===== config.mk =====
export PLATFORM = asap7
export DESIGN_NAME = disp_scan
export DESIGN_NICKNAME = d
export VERILOG_FILES = /design/src/rtl/disp_scan.sv
export SDC_FILE = /design/constraint.sdc
export NUM_CORES = 1
export LEC_CHECK = 0
export ABC_CLOCK_PERIOD_IN_PS = 290
export BUFFER_PORTS_ARGS = -buffer_cell BUFx2_ASAP7_75t_R
export CORE_MARGIN = 2
export CORE_UTILIZATION = 58
export CORNER = BC
export CTS_CLUSTER_SIZE = 20
export DETAILED_ROUTE_END_ITERATION = 12
export PLACE_DENSITY_LB_ADDON = 0.15
export SETUP_SLACK_MARGIN = 10.0
export SLEW_MARGIN = 30
export SYNTH_ARGS = -nofsm -noshare
export SYNTH_HDL_FRONTEND = slang
export SYNTH_SLANG_ARGS = --single-unit

===== constraint.sdc =====
# times in ps, capacitances in fF
create_clock -name clk -period 290 [get_ports clk]
set_clock_uncertainty 10 [all_clocks]
set_input_delay 29 -clock clk [delete_from_list [all_inputs] [get_ports clk]]
set_output_delay 29 -clock clk [all_outputs]
set_load 2 [all_outputs]

===== src/rtl/disp_scan.sv =====
// Multiplexed 8-digit hex display driver for the four CPU output ports.
// Port values are captured once per full scan so a frame never mixes old and new data.
module disp_scan #(
    parameter int CLK_DIV = 50000,
    parameter bit LZB     = 1'b0
) (
    input  logic       clk,
    input  logic       reset,
    input  logic [7:0] s1,
    input  logic [7:0] s2,
    input  logic [7:0] s3,
    input  logic [7:0] s4,
    input  logic       blank,
    output logic [7:0] an,
    output logic [6:0] seg,
    output logic       dp
);

    localparam int PW = (CLK_DIV > 1) ? $clog2(CLK_DIV) : 1;
    localparam logic [PW-1:0] PMAX = PW'(CLK_DIV - 1);

    logic [PW-1:0] pcnt_q, pcnt_d;
    logic [2:0]    idx_q, idx_d;
    logic [31:0]   snap_q, snap_d;
    logic          load_pend_q, load_pend_d;
    logic [7:0]    an_q, an_d;
    logic [6:0]    seg_q, seg_d;
    logic          dp_q, dp_d;

    logic          wrap;
    logic [3:0]    nib;
    logic          digit_off;
    logic [6:0]    hex_seg;

    always_comb begin
        case (nib)
            4'h0:    hex_seg = 7'b1000000;
            4'h1:    hex_seg = 7'b1111001;
            4'h2:    hex_seg = 7'b0100100;
            4'h3:    hex_seg = 7'b0110000;
            4'h4:    hex_seg = 7'b0011001;
            4'h5:    hex_seg = 7'b0010010;
            4'h6:    hex_seg = 7'b0000010;
            4'h7:    hex_seg = 7'b1111000;
            4'h8:    hex_seg = 7'b0000000;
            4'h9:    hex_seg = 7'b0010000;
            4'hA:    hex_seg = 7'b0001000;
            4'hB:    hex_seg = 7'b0000011;
            4'hC:    hex_seg = 7'b1000110;
            4'hD:    hex_seg = 7'b0100001;
            4'hE:    hex_seg = 7'b0000110;
            default: hex_seg = 7'b0001110;
        endcase
    end

    always_comb begin
        wrap        = (pcnt_q == PMAX);
        pcnt_d      = wrap ? '0 : pcnt_q + PW'(1);
        idx_d       = wrap ? idx_q + 3'd1 : idx_q;
        // Snapshot refresh on the edge that wraps idx 7->0, so digit 0 of the next frame sees it
        snap_d      = (load_pend_q || (wrap && idx_q == 3'd7)) ? {s4, s3, s2, s1} : snap_q;
        load_pend_d = 1'b0;

        nib       = snap_q[{idx_q, 2'b00} +: 4];
        digit_off = LZB && idx_q[0] && (nib == 4'h0);

        an_d  = (blank || digit_off) ? 8'hFF : ~(8'b1 << idx_q);
        seg_d = digit_off ? 7'h7F : hex_seg;
        dp_d  = !(!blank && idx_q != 3'd0 && !idx_q[0]);
    end

    always_ff @(posedge clk or negedge reset) begin
        if (!reset) begin
            pcnt_q      <= '0;
            idx_q       <= 3'd0;
            snap_q      <= 32'h0;
            load_pend_q <= 1'b1;
            an_q        <= 8'hFF;
            seg_q       <= 7'h7F;
            dp_q        <= 1'b1;
        end else begin
            pcnt_q      <= pcnt_d;
            idx_q       <= idx_d;
            snap_q      <= snap_d;
            load_pend_q <= load_pend_d;
            an_q        <= an_d;
            seg_q       <= seg_d;
            dp_q        <= dp_d;
        end
    end

    assign an  = an_q;
    assign seg = seg_q;
    assign dp  = dp_q;

endmodule

### After elaboration in Yosys (flattened, before gate mapping)

Memories as Yosys holds them, arrays and structs flattened. A register that Yosys moved wholly into a read port is not among the register bits.
Index checks and enable logic that the tools add are counted.

| cells by class | value |
|---|---|
| $add $sub $neg | 2 |
| eq/ne operators | 2 |
| shift operators | 2 |
| muxes and demuxes | 2 |
| bitwise logic cells | 1 |
| reductions and logical operators | 9 |

Operators with widths:

| kind | count |
|---|---|
| $shiftx A32 B6 Y4 | 1 |
| $add A16 B1 Y16 const B | 1 |
| $eq A16 B16 Y1 const B | 1 |
| $mux W16 | 1 |
| $mux W8 | 1 |
| $not A8 Y8 | 1 |
| $shl A1 B3 Y8 const A | 1 |
| $logic_not A1 Y1 | 4 |
| $add A3 B1 Y3 const B | 1 |
| $eq A3 B3 Y1 const B | 1 |
| $logic_and A1 B1 Y1 | 3 |
| $reduce_bool A3 Y1 | 1 |
| $logic_or A1 B1 Y1 | 1 |

| word-level totals | value |
|---|---|
| register bits | 61 |
| memory bits (read-only) | 112 |
| input bits | 35 |
| output and inout port bits | 16 |
| logic and storage cells | 25 |
| memories | 1 |

Memory list:

| memory | words | width | rd ports | clocked after Yosys merged registers in | wr ports | RTL line | source |
|---|---|---|---|---|---|---|---|
| (no name shown) | 16 | 7 | 1 | 1 | 0 | 36 | `case (nib)` |

### Logic depth before layout (Yosys ltp)

Gate-level depths: netlist of run 1.

| depth | value |
|---|---|
| depth in word-level cells | 4 |
| gate-level depth with buffers | 9 |
| depth with buffers taken out | 6 |

### Worst setup path after synthesis of run 1

OpenSTA, ideal clock, no wires.

| path | value |
|---|---|
| path type | reg2reg |
| from | register pcnt_q[0] |
| to | register pcnt_q[15] |
| data arrival time | 219.5 ps |
| required time | 265.1 ps |
| path slack | 45.6 ps |
| cell stages (with the launch flop) | 7 |
| period minus slack after synthesis | 244.4 ps |
| cells stage by stage | DFFASRHQNx1 > OR4x2 > OR5x1 > OR4x2 > OR3x1 > XNOR2x1 > NOR2x1 |

| on the way | value |
|---|---|
| longest elaborated chain between the ends | 2 |
| elaborated cells on any way between the ends | 3 |
| classes of those cells | add/sub: 1; eq/ne: 1; mux: 1 |

Ends and longest elaborated chain:

| what | RTL line | source |
|---|---|---|
| from (decl) | 22 | `logic [PW-1:0] pcnt_q, pcnt_d;` |
| from (signal assigned) | 82 | `pcnt_q <= pcnt_d;` |
| $add A16 B1 Y16 / $eq A16 B16 Y1 (equally long branches) | 58, 57 |  |
| $mux W16 (*) | 58 | `pcnt_d = wrap ? '0 : pcnt_q + PW'(1);` |
| via pcnt_d[15] | 22 |  |

Mark *: on every way through the listed nets, which the timed path passes. The rest lies on a longest branch.
A chain may end at the register's enable or synchronous reset.

### Final worst setup path of run 1

Ends and elaborated chain as after synthesis.

==> results of run 1 <==
==> per-layer routing <==
| layer | wire [um] | part of all wire | global-route usage | vias up |
|---|---|---|---|---|
| M6 | 0 | 0 | 0 | 0 |
| M5 | 31 | 0.032 | 0.0234 | 0 |
| M7 | 0 | 0 | 0 | - |
| M1 | - | - | - | 1377 |
| M2 | 367 | 0.38 | 0.151 | 1913 |
| M3 | 482 | 0.50 | 0.136 | 213 |
| M4 | 86 | 0.089 | 0.0224 | 28 |
==> sequential cells by signal, indices dropped and copies added, names as in the netlist <==
signal and flops:
snap_q 32, an 8, idx_q 3, pcnt_q 16, seg 7, load_pend_q 1, dp 1
==> worst paths after layout <==
kind                            from          to
min reg2reg                pcnt_q[0]   pcnt_q[0]
max in group asynchronous      reset   snap_q[6]
min in group clk               s1[3]   snap_q[3]
max reg2reg                pcnt_q[0]  pcnt_q[15]
min                            reset  pcnt_q[12]
max                        pcnt_q[0]  pcnt_q[15]
==> cells in the final DEF, fill, tap and decap left out, types with 11 or more instances in the layout <==
master / n
INVx1: 37
TIEHIx1: 68
NOR2x1: 40
AND4x1: 11
AND2x2: 22
OR3x1: 12
DFFASRHQNx1: 68
BUFx2: 125
NAND2x1: 11
AO21x1: 42
==> cells by family (layout without fill, tap and decap cells) <==
| kind of cell | Yosys count | count (layout) | share of synthesized area |
|---|---|---|---|
| other | 2 | 69 | 0.00178 |
| DFF | 68 | 68 | 0.524 |
| xor gates and xnor gates | 16 | 16 | 0.0524 |
| buffers and inverters | 52 | 178 | 0.0607 |
| and+or+nand+nor | 116 | 116 | 0.217 |
| adders and majority gates | 1 | 1 | 0.00267 |
| AOI/OAI and AO/OA | 68 | 68 | 0.141 |
==> critical path, cell delays in order, from the launching register on <==
cell,delay (ps)
DFFASRHQNx1,58
OR4x2,42
OR5x1,45
OR4x2,39
OR3x1,25
XNOR2x1,17
NOR2x1,8
==> through the flow <==
| step | cells | total power, uW | hold WS, ps | utilization | worst slack, ps |
|---|---|---|---|---|---|
| 5_1_grt | 582 | 700 | 1.06 | 0.784 | 28.3 |
| 3_3_place_gp | 501 | 417 | 32.0 | 0.705 | 40.7 |
| 6_report | 582 | 680 | 0.0349 | 0.784 | 35.3 |
| 2_1_floorplan | 390 | 388 | -6.79 | - | 45.6 |
| 4_1_cts | 582 | 678 | 2.34 | 0.784 | 35.4 |
| 3_5_place_dp | 501 | 419 | 33.5 | 0.705 | 37.4 |
==> report_power, final <==
group          leakage (uW)  switching, uW  internal, uW
logic                0.0219           64.5          70.6
clock network       0.00128            124           123
registers           0.00776           14.4           283
total                0.0309            203           477
==> cell type report <==
cell class                 count  share of cell area
tie                           69              0.0473
multi-input combinational    201               0.320
clock buffer                  13              0.0231
timing repair buffer         126               0.147
sequential                    68               0.404
tap                           66              0.0302
inverter                      37              0.0254
clock inverter                 2             0.00274
==> repair_timing <==
action                                  CTS  global route
endpoints found under the hold margin    48             0
endpoints found under the setup margin    0             0
hold buffers                             66             0
==> results_dict.tcl, run 1 <==
set metrics [dict create \
    gp_congestion 0.566 \
    tritoncts "done" \
    synth_top_area_frac 0.524 \
    peakVddDrop_uv 3020 \
    cts_buffers 9 \
    synth_seq_cells 68 \
    required_ps 315 \
    p_leak_uw 0.0309 \
    outcome "finished, final reports clean" \
    viasPerCell 6.07 \
    routed_wl_um 967 \
    clk_latency_ps 45 \
    critical_path_class "flop to flop" \
    cts-root-buf "BUFx2" \
    tightest_slew_ps 140 \
    port_buffers 50 \
    io_pins 51 \
    ys_warn_count 1 \
    netlist_instances 323 \
    gr-usage-all-layers 0.0682 \
    synthToLayoutAreaGrowth_pct 29.5 \
    finalCriticalPeriod_ps 255 \
    initialDrtViolationCount 111 \
    worst-path-max-fanout 5 \
    globalRouteOverflowTotal 0 \
    ant_nets 0 \
    multi_input_area_um2 20.4 \
    slew_headroom 0.562 \
    die_x_um 13.2 \
    grt_pass1_vias 3414 \
    post-cts-setup-buffer-count 0 \
    start_kind "flop" \
    ys_seq_area_frac 0.524 \
    netlist-cell-type-count 31 \
    cts_buffer_depth 2 \
    diodes 0 \
    fmax_mhz 3930 \
    first_pass_iters 4 \
    cts_sinks 68 \
    finalSetupViolCount 0 \
    num_rows 33 \
    worstSetupEndpointType "flop" \
    nFillCells 397 \
    start_util 0.605 \
    post_drt_wl_per_cell_um 1.66 \
    synth_ff_type "DFFASRHQNx1" \
    finalCritPeriodShare 0.878 \
    drive_above_1_share 0.386 \
    drv_cap 0 \
    cts-htree-levels 3 \
    worstPathArrival_ps 280 \
    tns_ps 0 \
    synth_area_leaders "DFFASRHQNx1, AO21x1, NOR2x1" \
    finalHoldViolations 0 \
    vias 3531 \
    drv_slew 0 \
    drc 0 \
    synth.most_common_cell "DFFASRHQNx1" \
    synth_area_per_cell_um2 0.152 \
    cts_resized 0 \
    design_area_um2 63.8 \
    num-nets-final 547 \
    fp.dieArea_um2 175 \
    grt_max_degree 35 \
    cts.clk_slew.worst_paths_ps 25 \
    ys_top_cells_by_count "DFFASRHQNx1, AO21x1, NOR2x1" \
    yosysTopAreaCell "DFFASRHQNx1" \
    core_area_um2 81.3 \
    power_density_mw_per_mm2 10700 \
    hp-class "input port to async pin" \
    dp_hpwl_um 641 \
    grt_pass1_wl_um 1620 \
    syn_area_um2 49.2 \
    die_y_um 13.2 \
    rsz0062_at_grt "false" \
    reg2reg_depth 6 \
    placed_area_um2 57.3 \
    async_flop_share 1.00 \
    reg2reg_setup_slack_ps 35 \
    ff_latch_area_um2 25.8 \
]
Note: power is estimated with default switching activity, not from simulation.
==> inputs of run 2 (changes only) <==
- ABC_CLOCK_PERIOD_IN_PS: 290 -> 310
- CORE_UTILIZATION: 58 -> 62
- clock period: 290 -> 310 ps (I/O delays scaled with it)
==> run 2 against run 1 <==
Against the previous run:
- sequential cell count did not move
- sequential share of layout area barely moved
- combinational power decreased by 7%
- maximum frequency decreased by 3.0%
- power is 1.7% lower
- critical path type unchanged
- critical path depth increased by 1
- via count grew 1.3%
- sequential power is 6% lower
- register-to-register slack gained 12 ps
- count of clock-buffer cells in the layout up 2
- non-clock buffer count shrank 3
==> results_dict.tcl, run 2 (synthesized netlist as in run 1, its figures left out) <==
set metrics [dict create \
    final_common_cell "BUFx2" \
    hp-class "input port to async pin" \
    post_drt_wl_per_cell_um 1.62 \
    tightest_slew_ps 173 \
    outcome "finished, final reports clean" \
    tns_ps 0 \
    cts_resized 0 \
    synthToLayoutAreaGrowth_pct 29.6 \
    regMostFlops "snap_q" \
    cts.clk_slew.worst_paths_ps 24 \
    cts_buffers 9 \
    vias 3576 \
    gp_congestion 0.576 \
    nFillCells 331 \
    cts-root-buf "BUFx2" \
    p_leak_uw 0.0310 \
    drive_above_1_share 0.383 \
    tritoncts "done" \
    initialDrtViolationCount 147 \
    die_y_um 12.9 \
    cts_hold_buffers 65 \
    clk_latency_ps 46 \
    core_area_um2 76.5 \
    start_kind "flop" \
    routed_wl_um 936 \
    critical_path_class "flop to flop" \
    io_pins 51 \
    grt_pass1_wl_um 1590 \
    num-nets-final 544 \
    grt_max_degree 51 \
    worstSetupEndpointType "flop" \
    viasPerCell 6.19 \
    required_ps 341 \
    first_pass_iters 4 \
    fp.dieArea_um2 167 \
    rsz0062_at_grt "false" \
    drv_cap 0 \
    start_util 0.643 \
    largest_reg_flops 32 \
    dp_hpwl_um 623 \
    worst-path-max-fanout 38 \
    cts_buffer_depth 2 \
    gr-usage-all-layers 0.0715 \
    power_density_mw_per_mm2 10500 \
    globalRouteOverflowTotal 0 \
    post-cts-setup-buffer-count 0 \
    finalCriticalPeriod_ps 263 \
    final_cell_mix "BUFx2, DFFASRHQNx1, TIEHIx1, AO21x1, NOR2x1" \
    grt_pass1_vias 3376 \
    cts-htree-levels 3 \
    fin_util 0.833 \
    fmax_mhz 3810 \
    worstPathArrival_ps 294 \
    diodes 0 \
    port_buffers 50 \
    cts_sinks 68 \
    finalSetupViolCount 0 \
    finalCritPeriodShare 0.847 \
    drc 0 \
    ant_nets 0 \
    peakVddDrop_uv 2960 \
    finalHoldViolations 0 \
    drv_slew 0 \
    slew_headroom 0.458 \
    num_rows 32 \
    die_x_um 12.9 \
]
run 2: area by class of cell:
type,instances,area (um2),area share
clock buffer,15,1.88,0.0295
clock inverter,1,0.0875,0.00137
inverter,37,1.62,0.0254
multi-input combinational,201,20.4,0.320
sequential,68,25.8,0.404
tap,64,1.87,0.0293
tie,69,3.02,0.0473
timing repair buffer,123,9.14,0.143
run 2: metrics by stage:
stage | power [uW] | instance area (um2) | instances | setup slack (ps) | hold slack, ps
5_1_grt | 685 | 63.8 | 578 | 46.8 | 6.95
3_5_place_dp | 391 | 57.1 | 497 | 57.5 | 33.9
4_1_cts | 667 | 63.8 | 578 | 55.2 | 8.07
3_3_place_gp | 389 | 57.1 | 497 | 60.9 | 32.1
2_1_floorplan | 363 | 52.2 | 390 | 65.6 | -4.79
6_report | 668 | 63.8 | 578 | 47.5 | 6.91
run 2: power breakdown:
part	switching, uW	internal, uW
combinational	59.8	65.3
sequential	13.3	265
clock	116	149
total	189	479
run 2: worst max-delay path, cell delays in order, from the launching register on:
cell and delay, ps:
DFFASRHQNx1 58, OR4x2 42, INVx1 9, AND4x1 24
AO21x2 34, BUFx6f 27, NOR2x1 14, AO21x1 18
run 2: final timing paths:
kind / from / endpoint / slack [ps] / cells after the start
worst max-delay path: pcnt_q[0] / snap_q[11] / 47 / 7
max in group asynchronous: reset / snap_q[8] / 195 / 2
worst min-delay path: reset / pcnt_q[11] / 7 / 1
min in group clk: s3[2] / snap_q[18] / 8 / 4
worst max register to register: pcnt_q[0] / snap_q[11] / 47 / 7
worst min register to register: pcnt_q[0] / pcnt_q[0] / 32 / 0
run 2: per-layer routing:
layer,vias up,wire (um),track usage
M7,-,0,0
M6,0,0,0
M5,0,31,0.0218
M4,30,125,0.0263
M3,278,455,0.141
M2,1896,324,0.161
M1,1372,-,-
==> inputs of run 3 (changes only) <==
- ABC_CLOCK_PERIOD_IN_PS: 310 -> 260
- CORE_UTILIZATION: 62 -> 58
- clock period: 310 -> 260 ps (I/O delays scaled with it)
==> run 3 against run 2 <==
Against the previous run:
- worst setup slack worse by 27 ps
- combinational power up 21%
- sequential power up 19%
- die area up 4.7%
- critical path depth down 1
- wire length up 2.8%
==> results_dict.tcl, run 3 (synthesized netlist as in run 1, its figures left out) <==
set metrics [dict create \
    finalCriticalPeriod_ps 240 \
    io_pins 51 \
    drive_above_1_share 0.390 \
    largest_reg_flops 32 \
    finalHoldViolations 0 \
    cts_buffer_depth 2 \
    reg2reg_setup_slack_ps 20 \
    post_drt_wl_per_cell_um 1.64 \
    grt_max_degree 38 \
    first_pass_iters 4 \
    fmax_mhz 4170 \
    critical_path.endpoint "pcnt_q[15]" \
    initialDrtViolationCount 141 \
    synthToLayoutAreaGrowth_pct 29.9 \
    cp_top_family "simple AND/OR/NAND/NOR gates" \
    cts_buffers 9 \
    final_common_cell "BUFx2" \
    crit_slowest_cell "DFFASRHQNx1" \
    clk_latency_ps 46 \
    start_util 0.605 \
    core_area_um2 81.3 \
    p_leak_uw 0.0312 \
    globalRouteOverflowTotal 0 \
    dp_hpwl_um 648 \
    final_cell_mix "BUFx2, DFFASRHQNx1, TIEHIx1, AO21x1, NOR2x1" \
    peakVddDrop_uv 3460 \
    crit_buf_inv 0 \
    required_ps 283 \
    rsz0062_at_grt "false" \
    cp-startpoint "pcnt_q[2]" \
    finalCritPeriodShare 0.921 \
    num-nets-final 551 \
    cts_sinks 68 \
    path_cells "OR4x2 > OR5x1 > OR4x2 > OR3x1 > XNOR2x1 > NOR2x1" \
    routed_wl_um 962 \
    cts-htree-levels 3 \
    r2r-start "pcnt_q[2]" \
    drv_slew 0 \
    drc 0 \
    fp.dieArea_um2 175 \
    diodes 0 \
    power_density_mw_per_mm2 11300 \
    hp-class "input port to async pin" \
    gr-usage-all-layers 0.0692 \
    cts.clk_slew.worst_paths_ps 23 \
    total_power_uw 722 \
    tightest_slew_ps 141 \
    start_kind "flop" \
    reg2reg_depth 6 \
    tritoncts "done" \
    finalSetupViolCount 0 \
    slew_headroom 0.560 \
    post-cts-setup-buffer-count 0 \
    cts-root-buf "BUFx2" \
    regMostFlops "snap_q" \
    grt_pass1_wl_um 1620 \
    grt_pass1_vias 3415 \
    worstPathArrival_ps 262 \
    gp_congestion 0.561 \
    crit_path_max_incr_delay_ps 51 \
    ant_nets 0 \
    die_y_um 13.2 \
    worst-path-max-fanout 5 \
    worstSetupEndpointType "flop" \
    vias 3574 \
    drv_cap 0 \
    reg2reg_to "pcnt_q[15]" \
    critical_path_depth 6 \
    viasPerCell 6.10 \
    crit_top_cell "OR4x2" \
    critical_path_class "flop to flop" \
    num_rows 33 \
    port_buffers 50 \
    outcome "finished, final reports clean" \
    tns_ps 0 \
    die_x_um 13.2 \
]
[run 3: cell type report]
cell class	instances	area (um2)
Clock inverter	1	0.0729
Clock buffer	14	1.33
Multi-Input combinational cell	201	20.4
Tie cell	69	3.02
Fill cell	379	17.4
Tap cell	66	1.92
Sequential cell	68	25.8
Timing Repair Buffer	130	9.80
Inverter	37	1.62
[run 3: worst min path at each step]
stage / slack (ps) / cells past startpoint / end / from
after floorplan: -10 / 0 / an[0] / reset
after global placement: 31 / 2 / snap_q[6] / s1[6]
after detailed placement: 31 / 2 / snap_q[24] / s4[0]
after CTS: 2 / 4 / snap_q[7] / s1[7]
after global routing: 0.7 / 4 / snap_q[17] / s3[1]
final: 2 / 2 / pcnt_q[12] / reset
[run 3: what timing repair did]
| action | in CTS | in global routing |
|---|---|---|
| endpoints found under the hold margin | 53 | 0 |
| resized for setup | 0 | 0 |
| hold buffers | 66 | 0 |
[run 3: per-stage QoR]
step	instance area, um2	utilization	hold WS [ps]	cells	setup slack, ps
final	63.9	0.786	2.14	586	20.4
after detailed placement	57.7	0.710	30.9	505	24.4
after CTS	63.9	0.786	2.33	586	21.2
after global placement	57.7	0.710	30.7	505	26.9
after global routing	63.9	0.786	0.680	586	16.0
after floorplan	52.2	-	-9.79	390	15.6
[run 3: where the power goes]
group | internal, uW | switching, uW | total [uW]
Combinational | 79.1 | 71.9 | 151
Sequential | 315 | 16.3 | 332
Clock | 109 | 130 | 240
Total | 504 | 219 | 722
[run 3: layer usage]
layer	wire, um	GRT usage	vias up
M3	477	0.140	247
M6	0	0	0
M7	0	0	-
M5	34	0.0264	0
M4	99	0.0253	29
M1	-	-	1386
M2	351	0.146	1912
